===== config.mk =====
export PLATFORM = asap7
export DESIGN_NAME = rc4_sched
export DESIGN_NICKNAME = d
export VERILOG_FILES = /design/src/rtl/rc4_pkg.sv /design/src/rtl/rc4_sched.sv
export SDC_FILE = /design/constraint.sdc
export NUM_CORES = 1
export LEC_CHECK = 0
export BUFFER_PORTS_ARGS = -buffer_cell BUFx2_ASAP7_75t_R
export CAP_MARGIN = 20
export CELL_PAD_IN_SITES_DETAIL_PLACEMENT = 1
export CELL_PAD_IN_SITES_GLOBAL_PLACEMENT = 1
export CORE_AREA = 1.2 1.2 14 14.2
export CORNER = TC
export CTS_BUF_LIST = BUFx4_ASAP7_75t_R
export DETAILED_ROUTE_END_ITERATION = 10
export DIE_AREA = 0 0 15.2 15.4
export PLACE_DENSITY_LB_ADDON = 0.15
export SLEW_MARGIN = 20
export SYNTH_ARGS = -nofsm -noshare
export SYNTH_HDL_FRONTEND = slang
export SYNTH_SLANG_ARGS = --single-unit

===== constraint.sdc =====
# times in ps, capacitances in fF
create_clock -name clk -period 1510 [get_ports clk]
set_input_delay 302 -clock clk [delete_from_list [all_inputs] [get_ports clk]]
set_output_delay 302 -clock clk [all_outputs]
set_load 2 [all_outputs]

===== src/rtl/rc4_pkg.sv =====
// Shared types for the RC4 S-box sequencer: FSM state encoding, byte type and S-box depth.
package rc4_pkg;

  localparam int SBOX_DEPTH = 256;

  typedef logic [7:0] byte_t;

  typedef enum logic [3:0] {
    ST_IDLE,
    ST_INIT,
    ST_K_RDI,
    ST_K_RDJ,
    ST_K_WR1,
    ST_K_WR2,
    ST_READY,
    ST_P_RDI,
    ST_P_RDJ,
    ST_P_WR1,
    ST_P_WR2,
    ST_P_RDK,
    ST_P_OUT
  } rc4_state_e;

endpackage


===== src/rtl/rc4_sched.sv =====
// RC4 sequencer: S-box init, key scheduling and keystream generation driven
// through one read port and one write port of an external 256x8 S-box RAM.
module rc4_sched
  import rc4_pkg::*;
#(
  parameter int SBOX_AW = 8,
  parameter int CNT_W   = 16
) (
  input  logic               clk,
  input  logic               rst_n,
  input  logic               key_setup_en,
  input  logic [7:0]         key_len,
  output logic [7:0]         key_addr,
  input  logic [7:0]         key_data,
  input  logic               cipher_req,
  input  logic [CNT_W-1:0]   ks_count,
  output logic               ks_valid,
  input  logic               ks_ready,
  output logic [7:0]         ks_byte,
  output logic               key_ready,
  output logic               busy,
  output logic               done,
  output logic [SBOX_AW-1:0] sbox_raddr,
  input  logic [7:0]         sbox_rdata,
  output logic               sbox_wen,
  output logic [SBOX_AW-1:0] sbox_waddr,
  output logic [7:0]         sbox_wdata,
  output rc4_state_e         dbg_state_o
);

  rc4_state_e       state_q;
  byte_t            i_q, j_q, kidx_q, si_q, sj_q, key_len_q;
  logic [CNT_W-1:0] rem_q;
  logic             ks_valid_q, key_ready_q, busy_q, done_q;

  byte_t i_inc, j_ksa, j_prga, kidx_last, out_addr;
  byte_t raddr_c, waddr_c, wdata_c;
  logic  wen_c, start_setup;

  assign i_inc     = i_q + 8'd1;
  assign j_ksa     = j_q + sbox_rdata + key_data;
  assign j_prga    = j_q + sbox_rdata;
  assign out_addr  = si_q + sj_q;
  // A latched length of 0 means 256, and 0 - 1 wraps to 255 as required.
  assign kidx_last = key_len_q - 8'd1;

  assign start_setup = key_setup_en && (state_q == ST_IDLE || state_q == ST_READY);

  // RAM addresses are per-state: a read issued in one state returns data in
  // the next, and a write commits at the edge that ends its state.
  always_comb begin
    raddr_c = 8'd0;
    wen_c   = 1'b0;
    waddr_c = 8'd0;
    wdata_c = 8'd0;
    case (state_q)
      ST_INIT:  begin wen_c = 1'b1; waddr_c = i_q; wdata_c = i_q; end
      ST_K_RDI: raddr_c = i_q;
      ST_K_RDJ: raddr_c = j_ksa;
      ST_K_WR1: begin wen_c = 1'b1; waddr_c = i_q; wdata_c = sbox_rdata; end
      ST_K_WR2: begin wen_c = 1'b1; waddr_c = j_q; wdata_c = si_q; end
      ST_P_RDI: raddr_c = i_inc;
      ST_P_RDJ: raddr_c = j_prga;
      ST_P_WR1: begin wen_c = 1'b1; waddr_c = i_q; wdata_c = sbox_rdata; end
      ST_P_WR2: begin wen_c = 1'b1; waddr_c = j_q; wdata_c = si_q; end
      ST_P_RDK, ST_P_OUT: raddr_c = out_addr;
      default: ;
    endcase
  end

  always_ff @(posedge clk) begin
    if (!rst_n) begin
      state_q     <= ST_IDLE;
      i_q         <= 8'd0;
      j_q         <= 8'd0;
      kidx_q      <= 8'd0;
      si_q        <= 8'd0;
      sj_q        <= 8'd0;
      key_len_q   <= 8'd0;
      rem_q       <= '0;
      ks_valid_q  <= 1'b0;
      key_ready_q <= 1'b0;
      busy_q      <= 1'b0;
      done_q      <= 1'b0;
    end else begin
      done_q <= 1'b0;
      if (start_setup) begin
        key_len_q   <= key_len;
        i_q         <= 8'd0;
        j_q         <= 8'd0;
        kidx_q      <= 8'd0;
        key_ready_q <= 1'b0;
        busy_q      <= 1'b1;
        state_q     <= ST_INIT;
      end else begin
        case (state_q)
          ST_INIT: begin
            i_q <= i_inc;
            if (i_q == byte_t'(SBOX_DEPTH - 1)) state_q <= ST_K_RDI;
          end
          ST_K_RDI: state_q <= ST_K_RDJ;
          ST_K_RDJ: begin
            si_q    <= sbox_rdata;
            j_q     <= j_ksa;
            state_q <= ST_K_WR1;
          end
          ST_K_WR1: state_q <= ST_K_WR2;
          ST_K_WR2: begin
            kidx_q <= (kidx_q == kidx_last) ? 8'd0 : kidx_q + 8'd1;
            i_q    <= i_inc;
            if (i_q == byte_t'(SBOX_DEPTH - 1)) begin
              j_q         <= 8'd0;
              key_ready_q <= 1'b1;
              busy_q      <= 1'b0;
              state_q     <= ST_READY;
            end else begin
              state_q <= ST_K_RDI;
            end
          end
          ST_READY: begin
            if (cipher_req) begin
              if (ks_count == '0) begin
                done_q <= 1'b1;
              end else begin
                rem_q   <= ks_count;
                busy_q  <= 1'b1;
                state_q <= ST_P_RDI;
              end
            end
          end
          ST_P_RDI: begin
            i_q     <= i_inc;
            state_q <= ST_P_RDJ;
          end
          ST_P_RDJ: begin
            si_q    <= sbox_rdata;
            j_q     <= j_prga;
            state_q <= ST_P_WR1;
          end
          ST_P_WR1: begin
            sj_q    <= sbox_rdata;
            state_q <= ST_P_WR2;
          end
          ST_P_WR2: state_q <= ST_P_RDK;
          ST_P_RDK: begin
            ks_valid_q <= 1'b1;
            state_q    <= ST_P_OUT;
          end
          // ks_valid holds with ks_byte stable until ks_ready; a byte moves
          // on any edge where both are high.
          ST_P_OUT: begin
            if (ks_ready) begin
              ks_valid_q <= 1'b0;
              rem_q      <= rem_q - CNT_W'(1);
              if (rem_q == CNT_W'(1)) begin
                done_q  <= 1'b1;
                busy_q  <= 1'b0;
                state_q <= ST_READY;
              end else begin
                state_q <= ST_P_RDI;
              end
            end
          end
          default: ;
        endcase
      end
    end
  end

  assign key_addr    = kidx_q;
  assign ks_valid    = ks_valid_q;
  assign ks_byte     = (state_q == ST_P_OUT) ? sbox_rdata : 8'd0;
  assign key_ready   = key_ready_q;
  assign busy        = busy_q;
  assign done        = done_q;
  assign sbox_raddr  = raddr_c;
  assign sbox_wen    = wen_c;
  assign sbox_waddr  = waddr_c;
  assign sbox_wdata  = wdata_c;
  assign dbg_state_o = state_q;

endmodule


After elaboration in Yosys (flattened, before gate mapping)
Cells that the tools add are included.

cells by class
  multiplexer cells = 34
  reduce and logical (&&, ||, !) cells = 27
  $add $sub $neg = 7
  eq/ne operators = 26
  bitwise operators = 2

operator list
  operator                                              count
  two-way mux 16 bit                                    3
  one-hot mux 4 bit (12 select lines)                   1
  one-hot mux 8 bit (3 select lines)                    2
  one-hot mux 8 bit (5 select lines)                    1
  one-hot mux 16 bit (2 select lines)                   1
  adder 8 bit                                           3
  two-way mux 8 bit                                     3
  equality test 4 bit, second input constant            5
  != test 3 bit, second input constant                  6
  adder 8 x 1 -> 8 bit, second input constant           2
  equality test 16 x 1 -> 1 bit, second input constant  1
  equality test 4 x 3 -> 1 bit, second input constant   4
  zero test 16 bit                                      1
  two-way mux 4 bit                                     4
  one-hot mux 8 bit (2 select lines)                    1
  subtractor 16 x 1 -> 16 bit, second input constant    1
  AND reduction 5 bit                                   3
  two-way mux 1 bit                                     14
  nonzero test 13 bit                                   1
  nonzero test 12 bit                                   1
  != test 2 bit, second input constant                  5
  OR reduction 2 bit                                    5
  equality test 4 x 2 -> 1 bit, second input constant   2
  equality test 8 bit                                   1
  other kinds (18)                                      25

word-level totals
  output and inout port bits = 49
  word-level logic and storage cells = 109
  register bits = 72

Depth between registers and ports, before layout
Gate-level depths: netlist of run 1.

  word-level depth = 5
  gate-level depth with buffers = 16
  depth with buffers taken out = 16

Worst setup path after synthesis of run 1
Ideal clock, no wire load.

  path kind = input to output
  start = input sbox_rdata[0]
  end = output sbox_raddr[7]
  data arrival time = 714.5 ps
  setup slack = 493.5 ps
  stages = 15
  required time = 1208.0 ps
  cells stage by stage = AND2x2 FAx1 INVx1 FAx1 INVx1 FAx1 INVx1 AO221x1 AO21x1 AND4x1 MAJx2 MAJx2 MAJx2 XNOR2x1 AO221x1

on the way
  word-level cells in the longest chain between the ends = 3

ends and longest elaborated chain
  element                               line                              RTL
  start: declaration                    rc4_sched.sv:24                   input logic [7:0] sbox_rdata,
  adder 8 bit *                         rc4_sched.sv:41, rc4_sched.sv:42
  adder 8 bit                           rc4_sched.sv:41                   assign j_ksa = j_q + sbox_rdata + key_data;
  one-hot mux 8 bit (5 select lines) *  rc4_sched.sv:56                   case (state_q)
  end: declaration                      rc4_sched.sv:23                   output logic [SBOX_AW-1:0] sbox_raddr,

Mark *: on every way between the ends. The rest lies on a longest branch, timed or not.

Final worst setup path of run 1
Ends and elaborated chain as after synthesis.

==> results of run 1 <==
layout make-up:
cell class                 instances  area (um2)
clock buffer                      10        1.02
clock inverter                     6       0.467
fill                            1196        74.2
inverter                          73        3.40
multi-input combinational        470        52.1
sequential                        72        21.0
tap                               94        2.74
timing repair buffer              94        6.87
stage by stage:
step | hold WS, ps | total power, mW | std cells | area, um2 | setup WS (ps)
after floorplan | 52.3 | 0.183 | 655 | 79.7 | 493
after global placement | 54.3 | 0.197 | 803 | 86.1 | 432
after detailed placement | 55.6 | 0.199 | 803 | 86.1 | 416
after CTS | 55.6 | 0.233 | 819 | 87.6 | 416
after global routing | 58.3 | 0.241 | 819 | 87.6 | 396
final | 55.7 | 0.233 | 819 | 87.6 | 417
logic make-up after synthesis:
group	Yosys count	synth area share [%]
simple gates	210	24.3
fa+ha+maj	19	3.95
compound gates	201	29.0
flops	72	26.3
xor+xnor	40	8.12
buf+inv	113	8.31
how the worst max path moves through the flow:
stage / from / to / slack (ps) / cells past startpoint
4_1_cts: sbox_rdata[0] / sbox_raddr[7] / 416 / 17
5_1_grt: sbox_rdata[0] / sbox_raddr[7] / 396 / 17
6_report: sbox_rdata[0] / sbox_raddr[7] / 417 / 17
3_3_place_gp: sbox_rdata[0] / sbox_raddr[7] / 432 / 17
2_1_floorplan: sbox_rdata[0] / sbox_raddr[7] / 493 / 15
3_5_place_dp: sbox_rdata[0] / sbox_raddr[7] / 416 / 17
worst register-to-register path: cells and delay by family, from the launching register on:
kind                   cells  stage delay (ps)
AOI/OAI and AO/OA          5              149
buffers and inverters      1               56
and+or+nand+nor            3              188
DFF                        1              148
routing by layer:
metal / routed length, um / vias to the layer above / track usage [%]
M1: - / 2425 / -
M5: 56 / 2 / 2.53
M6: 0 / 0 / 0
M7: 0 / - / 0
M2: 805 / 3643 / 24.7
M4: 195 / 66 / 3.06
M3: 971 / 411 / 20.5
registers in the layout (all words and copies together) (netlist names):
name and flops:
ks_valid 1, key_addr 8, i_q 8, j_q 8, sj_q 8, si_q 8, rem_q 16, dbg_state_o 4
busy 1, done 1, key_ready 1, key_len_q 8
power by group:
part / internal, mW / leakage (nW) / total [mW] / switching [mW]
sequential: 0.0677 / 15.9 / 0.0806 / 0.0130
combinational: 0.0560 / 67.3 / 0.116 / 0.0601
clock: 0.0135 / 1.71 / 0.0358 / 0.0223
total: 0.137 / 84.9 / 0.233 / 0.0954
synth_stat cells (3+ instances only):
cell	number
XOR2x2	8
MAJx2	10
INVx2	3
AOI21x1	13
DFFHQNx1	72
XNOR2x2	28
FAx1	9
OR3x1	21
AND2x2	38
BUFx3	8
INVx1	67
AO221x1	7
OA21x2	27
AND3x1	49
OR4x1	8
AOI22x1	4
AND4x1	11
OAI21x1	16
XNOR2x1	4
OA211x2	43
OAI22x1	16
OR5x1	4
OR2x2	12
NOR2x1	10
AO222x2	8
AO32x1	5
NAND2x1	50
AO21x1	53
BUFx2	29
==> flow_metrics.tcl, run 1 <==
set metrics [dict create \
    portBuffers 93 \
    antennaDiodeCount 0 \
    drive_gt1_share_pct 41.5 \
    syn-num-nets 709 \
    drt-total-wl_mm 2.03 \
    ctsHoldBuffers 0 \
    cts_made_buffers 9 \
    die_y_um 15.4 \
    cpPeakStageDelay_ps 50 \
    cp.arrival_ps 791 \
    cp_max_fo 7 \
    gr-total-overflow 0 \
    synthCells 655 \
    synth_seq_cells 72 \
    wl_per_cell_um 2.48 \
    cts_resized 0 \
    grt_pass1_vias 6226 \
    cts_tree "built" \
    synth-main-ff-cell "DFFHQNx1" \
    worst_slew_pin_slew_ps 227 \
    worst_setup_path_start_kind "input pin" \
    ant_nets 0 \
    fin_util_pct 54.1 \
    synth_area_per_cell_um2 0.122 \
    start_util_pct 49.3 \
    min_path_cells 1 \
    die-area_um2 234 \
    timing.fmax_ghz 0.915 \
    vias_per_cell 7.99 \
    ys_types 45 \
    regToRegStartpoint "dbg_state_o[2]" \
    drt_iter0_drc 111 \
    die_w_um 15.2 \
    r2r_end "rem_q[15]" \
    netlist_area_um2 79.7 \
    crit_path_top_delay_cell "FAx1" \
    rows 47 \
    ios 94 \
    core-area_um2 162 \
    drt_first_pass_iters 4 \
    tns_ps 0 \
    powerDensity_nw_per_um2 2660 \
    criticalPathCategory "input pin to output port" \
    p_leak_nw 84.9 \
    post-route-min-period_ps 1093 \
    finalSetupViolCount 0 \
    grt_pass1_wl_mm 3.19 \
    irDropWorstVdd_uv 771 \
    synthArstFlopShare_pct 0 \
    status "finished, final reports clean" \
    final_common_cell "BUFx2" \
    grt_usage_pct 10.4 \
    r2r_cells 9 \
    dp_hpwl_mm 1.55 \
    rrSetupSlack_ps 958 \
    worstHoldPathType "flip-flop to flip-flop" \
    min_to "key_ready" \
    insertion_delay_ps 66 \
    postCtsSetupRepairBufs 0 \
    maxCapViolCount 0 \
    place.gp.congestion 0.580 \
    nets 774 \
    hold_viol_final 0 \
    ys_top_cells_by_area "DFFHQNx1 (26%), OA211x2 (6.3%), AO21x1 (5.8%)" \
    ys_seq_area_share_pct 26.3 \
    path_cells "BUFx2 -> AND2x2 -> FAx1 -> INVx1 -> FAx1 -> INVx1 -> FAx1 -> INVx1 -> AO221x1 -> AO21x1 -> AND4x1 -> MAJx2 -> MAJx2 -> MAJx2 -> XNOR2x1 -> AO221x1 -> BUFx2" \
    min_period_over_period_pct 72.4 \
    required_ps 1208 \
    critPathTopFamily "adder cells" \
    root_buffer "BUFx4" \
    drc 0 \
    min-delay-start "key_ready" \
    vias 6547 \
    htree_levels 3 \
    grt_max_degree 46 \
    synth_top_cell_by_area "DFFHQNx1" \
    rsz0062_at_grt "false" \
    fin_skew_ps 4.19 \
    ys_warn_count 1 \
    clockBufferDepth 2 \
    clk_pin_slew_ps 24 \
    synthDominantCellAreaShare_pct 26.3 \
    clkSinkCount 72 \
    area_delta_synth_final_pct 9.88 \
    layout_common_cells "BUFx2 (93), DFFHQNx1 (72), INVx1 (67), AO21x1 (53), NAND2x1 (50)" \
    maxSlewViolCount 0 \
    maxSlewHeadroom_pct 29.0 \
    path_buf_inv 5 \
    end_kind "output port" \
]
Note: power is estimated with default switching activity, not from simulation.
==> inputs of run 2 (changes only) <==
CORE_AREA = 1.2 1.2 15.1 15.3   (was 1.2 1.2 14 14.2)
DIE_AREA = 0 0 16.3 16.5   (was 0 0 15.2 15.4)
clock period = 875 ps   (was 1510 ps; I/O delays follow)
==> run 2 against run 1 <==
  * Routed wire length is 2.4% higher
  * Hold slack worse by 1.2 ps
  * Cell area grew 0.28%
  * Non-clock buffer count did not move
  * Total power rose by 73%
  * Critical path depth unchanged
  * Cell count is 0.98% higher
  * Sequential share of layout area down 0.068 points
  * Via count is 0.40% lower
  * Clock power increased by 73%
  * Die area grew 15%
  * Critical path type unchanged
  * Critical endpoint unchanged
  * Largest cell class unchanged
==> flow_metrics.tcl, run 2 (same netlist as run 1, synthesis figures left out) <==
set metrics [dict create \
    cts_tree "built" \
    start_util_pct 41.9 \
    criticalPathCategory "input pin to output port" \
    post-route-min-period_ps 839 \
    drive_gt1_share_pct 41.5 \
    wl_per_cell_um 2.51 \
    clk_pin_slew_ps 25 \
    grt_usage_pct 9.37 \
    largest_reg_flops 16 \
    drt_first_pass_iters 4 \
    rows 51 \
    powerDensity_nw_per_um2 4580 \
    vias_per_cell 7.89 \
    p_seq_share_pct 34.6 \
    drt_iter0_drc 168 \
    die_y_um 16.5 \
    finalSetupViolCount 0 \
    largest_register "rem_q" \
    ctsHoldBuffers 0 \
    worst_setup_path_start_kind "input pin" \
    switchingPower_mw 0.166 \
    tns_ps 0 \
    wl_m2_um 844 \
    postCtsSetupRepairBufs 0 \
    gr-total-overflow 0 \
    final_common_cell "BUFx2" \
    worst_slack_ps 36.0 \
    die-area_um2 269 \
    maxCapViolCount 0 \
    root_buffer "BUFx4" \
    grt_max_degree 46 \
    clkSinkCount 72 \
    status "finished, final reports clean" \
    vias 6521 \
    cts_made_buffers 9 \
    core-area_um2 190 \
    nFillCells 1317 \
    p_leak_nw 84.9 \
    min_path_cells 1 \
    rsz0062_at_grt "false" \
    portBuffers 93 \
    htree_levels 3 \
    cp.arrival_ps 664 \
    worstHoldPathType "flip-flop to flip-flop" \
    area_delta_synth_final_pct 10.2 \
    min_period_over_period_pct 95.9 \
    nets 774 \
    r2r_cells 9 \
    ant_nets 0 \
    clockBufferDepth 2 \
    regToRegStartpoint "dbg_state_o[2]" \
    min-delay-start "key_ready" \
    grt_pass1_wl_mm 3.20 \
    clockPowerShare_pct 15.4 \
    drt-total-wl_mm 2.08 \
    required_ps 700 \
    hold_viol_final 0 \
    switching_share_pct 41.4 \
    cp_max_fo 7 \
    m3_length_mm 1.00 \
    maxSlewViolCount 0 \
    irDropWorstVdd_uv 1580 \
    end_kind "output port" \
    r2r_end "rem_q[15]" \
    dr_wl_m4_um 162 \
    layout_common_cells "BUFx2 (93), DFFHQNx1 (72), INVx1 (67), AO21x1 (53), NAND2x1 (50)" \
    internal_power_mw 0.236 \
    insertion_delay_ps 66 \
    rrSetupSlack_ps 324 \
    timing.fmax_ghz 1.19 \
    fin_skew_ps 5.14 \
    power_frac_comb_pct 50.0 \
    worst_slew_pin_slew_ps 230 \
    place.gp.congestion 0.550 \
    dp_hpwl_mm 1.58 \
    drc 0 \
    place_ws_ps 37.2 \
    min_to "key_ready" \
    cts_resized 0 \
    maxSlewHeadroom_pct 28.0 \
    ios 94 \
    antennaDiodeCount 0 \
    grt_pass1_vias 6191 \
    die_w_um 16.3 \
]
-- run 2: layout make-up --
type                    count  area (um2)  share of cell area [%]
clock buffers               9       0.919                    1.05
clock inverters             7       0.583                   0.664
inverters                  73        3.40                    3.87
multi-input cells         470        52.1                    59.3
flip-flops and latches     72        21.0                    23.9
well taps                 102        2.97                    3.39
repair buffers             94        6.87                    7.82
-- run 2: critical path: stages --
cell     delay, ps
BUFx2           23
AND2x2          27
FAx1            49
INVx1           23
FAx1            27
INVx1           18
FAx1            40
INVx1           35
AO221x1         38
AO21x1          23
AND4x1          18
MAJx2           32
MAJx2           30
MAJx2           30
XNOR2x1         23
AO221x1         29
BUFx2           23
-- run 2: worst max path at each step --
| stage | startpoint | endpoint | slack [ps] | cells after the start |
|---|---|---|---|---|
| floorplan | sbox_rdata[0] | sbox_raddr[7] | 112 | 15 |
| global placement | sbox_rdata[0] | sbox_raddr[7] | 50 | 17 |
| detailed placement | sbox_rdata[0] | sbox_raddr[7] | 37 | 17 |
| CTS | sbox_rdata[0] | sbox_raddr[7] | 36 | 17 |
| global route | sbox_rdata[0] | sbox_raddr[7] | 14 | 17 |
| finish | sbox_rdata[0] | sbox_raddr[7] | 36 | 17 |
-- run 2: power groups by stage --
stage	combinational [mW]	sequential [mW]	clock, mW
after global placement	0.198	0.143	0
after CTS	0.201	0.139	0.0631
after global routing	0.211	0.140	0.0659
final	0.201	0.139	0.0621
after detailed placement	0.201	0.143	0
after floorplan	0.185	0.130	0
-- run 2: through the flow --
step	hold slack [ps]	utilization [%]	instances	instance area (um2)	power (mW)
2_1_floorplan	52.3	-	655	79.7	0.315
3_3_place_gp	54.3	45.3	811	86.3	0.341
3_5_place_dp	54.7	45.3	811	86.3	0.344
4_1_cts	54.5	46.1	827	87.8	0.403
5_1_grt	56.6	46.1	827	87.8	0.417
6_report	54.5	46.1	827	87.8	0.402
-- run 2: routing by layer --
| metal | global-route usage [%] | up-vias | share of wire [%] |
|---|---|---|---|
| M4 | 2.28 | 84 | 7.8 |
| M6 | 0 | 0 | 0 |
| M5 | 2.46 | 2 | 3.3 |
| M3 | 19.0 | 355 | 48 |
| M1 | - | 2423 | - |
| M7 | 0 | - | 0 |
| M2 | 21.7 | 3657 | 41 |
==> inputs of run 3 (changes only) <==
ABC_AREA = 1   (was not set)
CORE_AREA = 1.2 1.2 15.7 15.9   (was 1.2 1.2 15.1 15.3)
DIE_AREA = 0 0 16.9 17.1   (was 0 0 16.3 16.5)
==> run 3 against run 2 <==
  * Sequential share of layout area down 2.0 points
  * Sequential cell count stayed put
  * Clock power rose by 2%
  * Critical path depth grew 2
  * Cell count grew 15%
  * Routed wire length rose by 5.0%
  * Sequential power fell by 7%
  * Register-to-register slack improved by 57 ps
==> flow_metrics.tcl, run 3 <==
set metrics [dict create \
    fin_skew_ps 5.09 \
    switching_share_pct 41.2 \
    drc 0 \
    drt_first_pass_iters 4 \
    grt_pass1_vias 6696 \
    final_common_cell "INVx1" \
    start_util_pct 41.9 \
    cts_made_buffers 9 \
    maxCapViolCount 0 \
    p_leak_nw 92.6 \
    die_w_um 16.9 \
    maxSlewHeadroom_pct 45.0 \
    nets 891 \
    synth-main-ff-cell "DFFHQNx1" \
    rows 53 \
    ctsHoldBuffers 0 \
    htree_levels 3 \
    cp_max_fo 7 \
    synthDominantCellAreaShare_pct 24.3 \
    place.gp.congestion 0.581 \
    grt_pass1_wl_mm 3.45 \
    fin_area_um2 96.0 \
    syn-num-nets 809 \
    required_ps 700 \
    drt_iter0_drc 166 \
    grt_usage_pct 9.25 \
    clkSinkCount 72 \
    fin_util_pct 46.5 \
    ant_nets 0 \
    hold_viol_final 0 \
    rrSetupSlack_ps 382 \
    area_delta_synth_final_pct 10.9 \
    synthArstFlopShare_pct 0 \
    dp_hpwl_mm 1.75 \
    synthCells 755 \
    core-area_um2 206 \
    p_seq_share_pct 32.9 \
    finalSetupViolCount 0 \
    tns_ps 0 \
    timing.fmax_ghz 1.33 \
    antennaDiodeCount 0 \
    end_kind "output port" \
    clockBufferDepth 2 \
    synth_seq_cells 72 \
    ios 94 \
    synth_top_cells_by_count "INVx1 (116), DFFHQNx1 (72), NOR2x1 (72), OA21x2 (69), NAND2x1 (58)" \
    gr-total-overflow 0 \
    postCtsSetupRepairBufs 0 \
    powerDensity_nw_per_um2 4070 \
    internal_power_mw 0.230 \
    die_y_um 17.1 \
    portBuffers 93 \
    placed_cell_area_um2 94.5 \
    rsz0062_at_grt "false" \
    min_period_over_period_pct 86.1 \
    worst_setup_path_start_kind "input pin" \
    worstHoldPathType "flip-flop to flip-flop" \
    synth_area_per_cell_um2 0.115 \
    criticalPathCategory "input pin to output port" \
    insertion_delay_ps 65 \
    irDropWorstVdd_uv 1280 \
    netlist_area_um2 86.5 \
    cts_resized 0 \
    cp.arrival_ps 578 \
    ys_seq_area_share_pct 24.3 \
    largest_register "rem_q" \
    worst_slew_pin_slew_ps 176 \
    largest_reg_flops 16 \
    synth_most_common_cell "INVx1" \
    ys_top_cells_by_area "DFFHQNx1 (24%), OA21x2 (8.1%), NOR2x1 (7.3%)" \
    root_buffer "BUFx4" \
    post-route-min-period_ps 753 \
    grt_max_degree 35 \
    synth_top_cell_by_area "DFFHQNx1" \
    die-area_um2 289 \
    layout_common_cells "INVx1 (116), BUFx2 (93), NOR2x1 (72), DFFHQNx1 (72), OA21x2 (69)" \
    switchingPower_mw 0.161 \
    cts_tree "built" \
    status "finished, final reports clean" \
    power_frac_comb_pct 50.9 \
    wl_per_cell_um 2.30 \
    clockPowerShare_pct 16.1 \
    maxSlewViolCount 0 \
    ys_warn_count 1 \
    vias 6764 \
    drt-total-wl_mm 2.18 \
    ys_types 39 \
    clk_pin_slew_ps 26 \
    vias_per_cell 7.14 \
    drive_gt1_share_pct 37.3 \
]
-- run 3: cell count changes after synthesis, sizes merged, moves of 22 or more --
cell   before  now
NOR2       10   82
INV        73  133
OA21       27   69
XOR2        8   37
OA211      43   19
AOI21      13   35
XNOR2      32   10
-- run 3: critical path: stages --
cell,delay (ps)
BUFx2,26
NAND2x1,16
INVx1,16
FAx1,51
INVx1,23
FAx1,27
INVx1,17
FAx1,25
INVx1,26
AND2x2,29
INVx1,12
OAI21x1,13
OAI21x1,19
NOR2x1,16
OAI21x1,16
NOR2x1,18
NOR2x1,14
OAI21x1,10
BUFx2,24
-- run 3: area by class of cell --
class,instances,area (um2)
sequential,72,21.0
clock buffer,11,1.12
multi-input combinational,528,57.4
inverter,133,6.21
clock inverter,5,0.408
tap,106,3.09
timing repair buffer,93,6.78
fill,1467,110
-- run 3: layer usage --
metal | up-vias | part of all wire [%] | wire length, um | global-route usage, %
M7 | - | 0 | 0 | 0
M6 | 0 | 0 | 0 | 0
M5 | 0 | 2.9 | 64 | 2.39
M4 | 66 | 7.7 | 167 | 1.94
M3 | 306 | 47 | 1040 | 18.2
M2 | 3766 | 42 | 914 | 22.4
M1 | 2626 | - | - | -
-- run 3: path summary, 6_finish.rpt --
path / cells past startpoint / endpoint / from
max: 19 / sbox_raddr[7] / sbox_rdata[0]
min: 1 / key_len_q[4] / key_len_q[4]
max reg2reg: 10 / rem_q[15] / dbg_state_o[3]
min reg2reg: 1 / key_len_q[4] / key_len_q[4]
-- run 3: metrics by stage --
| stage | std cells | total power, mW | setup WS, ps | hold slack, ps |
|---|---|---|---|---|
| floorplan | 755 | 0.301 | 179 | 54.5 |
| global placement | 932 | 0.330 | 129 | 57.6 |
| detailed placement | 932 | 0.333 | 120 | 58.2 |
| CTS | 948 | 0.393 | 119 | 57.9 |
| global route | 948 | 0.406 | 97.1 | 62.3 |
| finish | 948 | 0.391 | 122 | 57.7 |
-- run 3: logic make-up (layout without fill, tap and decap cells) --
logic type	after synthesis	after routing	synth area share [%]
XOR/XNOR	47	47	8.78
buffers and inverters	155	242	9.43
flip-flops	72	72	24.3
AND/OR/NAND/NOR	239	239	26.0
AO/OA/AOI/OAI	233	233	29.4
adder cells (fa/ha/maj)	9	9	2.12
-- run 3: power groups by stage --
| stage | Sequential (mW) | Combinational, mW | Clock [mW] |
|---|---|---|---|
| 2_1_floorplan | 0.131 | 0.170 | 0 |
| 3_3_place_gp | 0.133 | 0.197 | 0 |
| 3_5_place_dp | 0.133 | 0.200 | 0 |
| 4_1_cts | 0.129 | 0.200 | 0.0641 |
| 5_1_grt | 0.130 | 0.210 | 0.0671 |
| 6_report | 0.129 | 0.199 | 0.0631 |
